`config.mk`:
```
export PLATFORM = asap7
export DESIGN_NAME = load_store_unit
export DESIGN_NICKNAME = d
export VERILOG_FILES = /design/src/rtl/load_store_unit.sv
export SDC_FILE = /design/constraint.sdc
export NUM_CORES = 1
export LEC_CHECK = 0
export BUFFER_PORTS_ARGS = -buffer_cell BUFx2_ASAP7_75t_R
export CORE_ASPECT_RATIO = 0.75
export CORE_MARGIN = 1.2
export CORE_UTILIZATION = 49
export CORNER = WC
export CTS_CLUSTER_DIAMETER = 20
export CTS_CLUSTER_SIZE = 14
export DETAILED_ROUTE_END_ITERATION = 8
export PLACE_DENSITY = 0.78
export SYNTH_ARGS = -nofsm -noshare
export SYNTH_HDL_FRONTEND = slang
export SYNTH_SLANG_ARGS = --single-unit
```
`constraint.sdc`:
```
# times in ps, capacitances in fF
create_clock -name clk -period 380 [get_ports clk]
set_input_delay 38 -clock clk [delete_from_list [all_inputs] [get_ports clk]]
set_output_delay 38 -clock clk [all_outputs]
set_load 3 [all_outputs]
```
`src/rtl/load_store_unit.sv`:
```
// Memory-access stage: takes decoded loads/stores from execute, drives a
// req/gnt/rvalid data-memory port and returns extended load data to write-back.
module load_store_unit #(
  parameter int ADDR_WIDTH    = 32,
  parameter bit MISALIGN_TRAP = 1'b1
) (
  input  logic                  clk,
  input  logic                  rst,
  input  logic                  ex_valid,
  input  logic                  ex_is_load,
  input  logic                  ex_is_store,
  input  logic [2:0]            ex_funct3,
  input  logic [31:0]           ex_addr,
  input  logic [31:0]           ex_wdata,
  input  logic [4:0]            ex_rd,
  input  logic                  flush,
  output logic                  lsu_ready,
  output logic                  lsu_busy,
  output logic                  dmem_req,
  output logic                  dmem_we,
  output logic [ADDR_WIDTH-1:0] dmem_addr,
  output logic [3:0]            dmem_be,
  output logic [31:0]           dmem_wdata,
  input  logic                  dmem_gnt,
  input  logic                  dmem_rvalid,
  input  logic [31:0]           dmem_rdata,
  output logic                  wb_valid,
  output logic [4:0]            wb_rd,
  output logic [31:0]           wb_data,
  output logic                  lsu_misaligned,
  output logic                  lsu_illegal,
  output logic [31:0]           lsu_fault_addr
);

  // Handshake: dmem_req/addr/be/we/wdata stay stable from the first REQ cycle
  // until the cycle dmem_gnt is seen high; dmem_rvalid only counts in WAIT states.
  typedef enum logic [1:0] {IDLE, REQ, WAIT, WAIT_DISCARD} state_e;

  state_e                state_q;
  logic                  dmem_req_q, dmem_we_q;
  logic [ADDR_WIDTH-1:0] dmem_addr_q;
  logic [3:0]            dmem_be_q;
  logic [31:0]           dmem_wdata_q;
  logic                  wb_valid_q;
  logic [4:0]            wb_rd_q;
  logic [31:0]           wb_data_q;
  logic                  misaligned_q, illegal_q;
  logic [31:0]           fault_addr_q;
  logic                  is_load_q;
  logic [2:0]            funct3_q;
  logic [1:0]            lane_q;
  logic [4:0]            rd_q;

  logic                  accept;
  logic                  illegal_op;
  logic                  misaligned_op;
  logic [1:0]            size;
  logic [1:0]            lane_d;
  logic [3:0]            be_d;
  logic [31:0]           wdata_d;
  logic [31:0]           shifted;
  logic [31:0]           load_data;

  assign lsu_ready = (state_q == IDLE);
  assign lsu_busy  = (state_q != IDLE) ||
                     (ex_valid && (ex_is_load || ex_is_store) && lsu_ready);
  assign accept    = (state_q == IDLE) && ex_valid &&
                     (ex_is_load || ex_is_store) && !flush;

  always_comb begin
    size   = ex_funct3[1:0];
    lane_d = ex_addr[1:0];
    // Natural alignment; only has an effect when misaligned accesses are not trapped.
    if (size == 2'b01) begin
      lane_d[0] = 1'b0;
    end else if (size != 2'b00) begin
      lane_d = 2'b00;
    end
    misaligned_op = ((size == 2'b01) && ex_addr[0]) ||
                    ((size == 2'b10) && (ex_addr[1:0] != 2'b00));
    illegal_op = (ex_is_load && ex_is_store) ||
                 (ex_is_load && ((ex_funct3 == 3'b011) || (ex_funct3 == 3'b110) ||
                                 (ex_funct3 == 3'b111))) ||
                 (ex_is_store && (ex_funct3 >= 3'b011));
    case (size)
      2'b00:   begin be_d = 4'b0001 << lane_d; wdata_d = {4{ex_wdata[7:0]}};  end
      2'b01:   begin be_d = 4'b0011 << lane_d; wdata_d = {2{ex_wdata[15:0]}}; end
      default: begin be_d = 4'b1111;           wdata_d = ex_wdata;            end
    endcase
  end

  always_comb begin
    shifted = dmem_rdata >> {lane_q, 3'b000};
    case (funct3_q)
      3'b000:  load_data = {{24{shifted[7]}}, shifted[7:0]};
      3'b100:  load_data = {24'd0, shifted[7:0]};
      3'b001:  load_data = {{16{shifted[15]}}, shifted[15:0]};
      3'b101:  load_data = {16'd0, shifted[15:0]};
      default: load_data = shifted;
    endcase
  end

  always_ff @(posedge clk) begin
    if (rst) begin
      state_q      <= IDLE;
      dmem_req_q   <= 1'b0;
      dmem_we_q    <= 1'b0;
      dmem_addr_q  <= '0;
      dmem_be_q    <= 4'd0;
      dmem_wdata_q <= 32'd0;
      wb_valid_q   <= 1'b0;
      wb_rd_q      <= 5'd0;
      wb_data_q    <= 32'd0;
      misaligned_q <= 1'b0;
      illegal_q    <= 1'b0;
      fault_addr_q <= 32'd0;
      is_load_q    <= 1'b0;
      funct3_q     <= 3'd0;
      lane_q       <= 2'd0;
      rd_q         <= 5'd0;
    end else begin
      wb_valid_q   <= 1'b0;
      misaligned_q <= 1'b0;
      illegal_q    <= 1'b0;
      case (state_q)
        IDLE: begin
          if (accept) begin
            if (illegal_op) begin
              illegal_q    <= 1'b1;
              fault_addr_q <= ex_addr;
            end else if (MISALIGN_TRAP && misaligned_op) begin
              misaligned_q <= 1'b1;
              fault_addr_q <= ex_addr;
            end else begin
              state_q      <= REQ;
              dmem_req_q   <= 1'b1;
              dmem_we_q    <= ex_is_store;
              dmem_addr_q  <= {ex_addr[ADDR_WIDTH-1:2], 2'b00};
              dmem_be_q    <= be_d;
              dmem_wdata_q <= wdata_d;
              is_load_q    <= ex_is_load;
              funct3_q     <= ex_funct3;
              lane_q       <= lane_d;
              rd_q         <= ex_rd;
            end
          end
        end
        REQ: begin
          // A grant wins over a same-cycle flush: the access already happened.
          if (dmem_gnt) begin
            dmem_req_q <= 1'b0;
            if (!is_load_q) begin
              state_q <= IDLE;
            end else if (flush) begin
              state_q <= WAIT_DISCARD;
            end else begin
              state_q <= WAIT;
            end
          end else if (flush) begin
            dmem_req_q <= 1'b0;
            state_q    <= IDLE;
          end
        end
        WAIT: begin
          if (dmem_rvalid) begin
            state_q <= IDLE;
            if (!flush) begin
              wb_valid_q <= 1'b1;
              wb_data_q  <= load_data;
              wb_rd_q    <= rd_q;
            end
          end else if (flush) begin
            state_q <= WAIT_DISCARD;
          end
        end
        WAIT_DISCARD: begin
          if (dmem_rvalid) begin
            state_q <= IDLE;
          end
        end
        default: state_q <= IDLE;
      endcase
    end
  end

  assign dmem_req       = dmem_req_q;
  assign dmem_we        = dmem_we_q;
  assign dmem_addr      = dmem_addr_q;
  assign dmem_be        = dmem_be_q;
  assign dmem_wdata     = dmem_wdata_q;
  assign wb_valid       = wb_valid_q;
  assign wb_rd          = wb_rd_q;
  assign wb_data        = wb_data_q;
  assign lsu_misaligned = misaligned_q;
  assign lsu_illegal    = illegal_q;
  assign lsu_fault_addr = fault_addr_q;

endmodule

```
==> results.cfg <==
[detailed_routing]
wl_mm = 2.83
ant_nets = 0
routed-via-count = 9212
firstDrtPassIters = 4
route.layer.m2.wl_mm = 1.08
wire_per_inst_microns = 2.08
m4RoutedLength_microns = 332
viasPerCell = 6.77
drcViolationCount = 0
routed-wl-m3_mm = 1.27
drtIter0Drc = 268

[timing]
slew_headroom_pct = 34.3
drv_slew = 0
hold_ws_ps = 4.37
hold_viol = 0
fin_worst_skew_ps = 8.04
fin_ws_ps = -26.4
rsz0062_at_grt = true
min_period_ps = 406
fmax_mhz = 2460
timing.final.crit_share_pct = 107
tightest_slew_ps = 210
final-setup-viol-count = 116

[yosys]
syn-cell-area_sq_um = 117
yosysWarnings = 1
synth.distinct_cells = 31
yosysMostFrequentCell = INVx1
ys_top_cells_by_area = DFFHQNx1 (38%), OA211x2 (13%), BUFx2 (9.4%), NAND2x1 (6.8%), INVx1 (6.3%)
synth_xor_area_share_pct = 0
synth_compound_area_share_pct = 24.3
synth-seq-cells = 153
synth_comb_area_leader = compound AO/OA/AOI/OAI gates
async_reset_ff_share_pct = 0
synth_ff_type = DFFHQNx1
yosys.area_share.adder_pct = 0
synth_area_leader_cell = DFFHQNx1
synth_top_area_share_pct = 38.3
syn_avg_cell_area_sq_um = 0.118
synthCells = 985
yosys-top-cells-count = INVx1 (168), DFFHQNx1 (153), BUFx2 (150)
synthSimpleGateAreaFrac_pct = 17.9
ys_seq_area_share_pct = 38.3

[die]
die_h_microns = 15.8
die_width_microns = 20.2
die-area_sq_um = 318
num_rows = 48
core-area_sq_um = 230
ios = 256
initial_utilization_pct = 50.8

[cells_and_area]
antenna_cells = 0
num-fill-cells = 1199
multi_input_area_sq_um = 51.8
area_growth_pct = 27.7
drive_gt1_share_pct = 59.0
nets = 1364
register_area_sq_um = 44.6
final_util_pct = 64.8

[pwr]
p_seq_share_pct = 42.1
combPwrFrac_pct = 17.4
p_sw_share_pct = 25.8
clkPwrFrac_pct = 40.4
ir_drop_mv = 3.02
p_int_mw = 0.715
power_density_mw_per_mm2 = 6500
power.leakage_nw = 2200
switchingPower_mw = 0.249

[outcome]
violations = setup timing
status = complete, but fails checks

[clock_tree]
clk_pin_slew_ps = 24
clock_path_buffers = 2
cts_buffers = 17
clkSinkCount = 153
cts_tree = built
clock_latency_ps = 123
clock-root-buffer = BUFx4
cts_max_level = 4

[worst_setup_path]
cp_slowest_stage_delay_ps = 89
cp_top_family = simple AND/OR/NAND/NOR gates
cp_max_fo = 19
crit_chain = NAND2x1, OR3x1, OR3x2, BUFx10, OR2x2, OA211x2
path_buf_inv = 1
rr_worst_depth = 6
crit_path_end_kind = register
cp.arrival_ps = 520
crit_type = reg2reg
critPathSlowestCell = DFFHQNx1
required_ps = 493
cp-start-kind = register
cp.depth = 6

[worst_hold_path]
whs_path_depth = 5
hold_class = in2reg

[grt]
grt_pass1_vias = 8551
grt_pass1_wl_mm = 4.26
track_usage_pct = 10.3
overflow = 0
grt_max_degree = 52

[placement]
routabilityCongestion = 0.572
pre_cts_slack_ps = -23.7
dp.final_hpwl_mm = 1.98
port_buffers = 253

[flow_run]
maxCapViolations = 0
## worst paths after layout
path                    endpoint      startpoint  slack (ps)
setup / recovery   dmem_addr[18]      state_q[1]         -26
hold / removal          dmem_req           flush           4
setup reg to reg   dmem_addr[18]      state_q[1]         -26
hold reg to reg   dmem_wdata[12]  dmem_wdata[12]          87
## placed cells by master (no fill, tap or decap), types with 8 or more instances in the layout
cell / count
NAND2x1: 63
BUFx10: 17
AND2x2: 33
OA21x2: 13
INVx1: 166
AO22x1: 9
AOI211x1: 8
AO222x2: 8
BUFx3: 14
OR2x2: 60
OA211x2: 125
NAND2x2: 27
BUFx12f: 12
BUFx2: 378
AND2x4: 8
NOR2x1: 14
AOI221x1: 8
AND3x1: 12
DFFHQNx1: 153
AO21x1: 62
BUFx6f: 17
## registers in the layout, indices dropped and copies added (netlist names)
signal and flops:
wb_rd 5, dmem_req 1, dmem_wdata 32, lsu_illegal 1, wb_valid 1, wb_data 32
state_q 2, is_load_q 1, funct3_q 3, rd_q 5, lane_q 2, lsu_fault_addr 32
dmem_be 4, dmem_addr 30, lsu_misaligned 1, dmem_we 1
## through the flow
stage	area [sq um]	instances	setup TNS [ps]	total power, mW
3_5_place_dp	130	1207	-1334	0.563
2_1_floorplan	121	986	-4620	0.538
3_3_place_gp	130	1207	-1075	0.562
4_1_cts	145	1344	-700	0.961
5_1_grt	149	1361	-2576	0.989
6_report	149	1361	-1711	0.967
## logic make-up after synthesis
group / count (synthesis)
buf+inv: 351
compound gates: 243
simple gates: 237
flops: 153
other cells: 1
## routing by layer
metal,up-vias,share of wire [%],global-route usage (%)
M1,3621,-,-
M2,4826,38,23.0
M3,613,45,19.3
M4,152,12,4.86
M5,0,5.2,3.42
M6,0,0,0
M7,-,0,0
## cell type report
| class | instances | share of cell area, % |
|---|---|---|
| clock inverters | 10 | 1.27 |
| clock buffers | 22 | 3.30 |
| tie cells | 2 | 0.0588 |
| flip-flops and latches | 153 | 30.0 |
| multi-input cells | 481 | 34.8 |
| repair buffers | 427 | 23.6 |
| well taps | 96 | 1.88 |
| inverters | 170 | 5.06 |
## power groups by stage
| stage | clock (mW) | sequential [mW] | combinational (mW) |
|---|---|---|---|
| finish | 0.391 | 0.407 | 0.169 |
| CTS | 0.394 | 0.407 | 0.160 |
| global route | 0.405 | 0.408 | 0.176 |
| detailed placement | 0 | 0.420 | 0.143 |
| floorplan | 0 | 0.419 | 0.119 |
| global placement | 0 | 0.420 | 0.142 |
## worst reg2reg max path, stage by stage, from the launching register on
cell and delay (ps):
DFFHQNx1 89, NAND2x1 28, OR3x1 55, OR3x2 73, BUFx10 52, OR2x2 46
OA211x2 54
## repair_timing
item                       in CTS  in global routing
cloned                          3                  7
setup buffers                   3                  9
pin swaps                       7                 24
hold buffers                  100                  1
setup endpoints to repair     102                133
hold endpoints to repair       97                  1
gates resized for setup        23                 43
No activity file was read; power rests on OpenSTA's default activity.
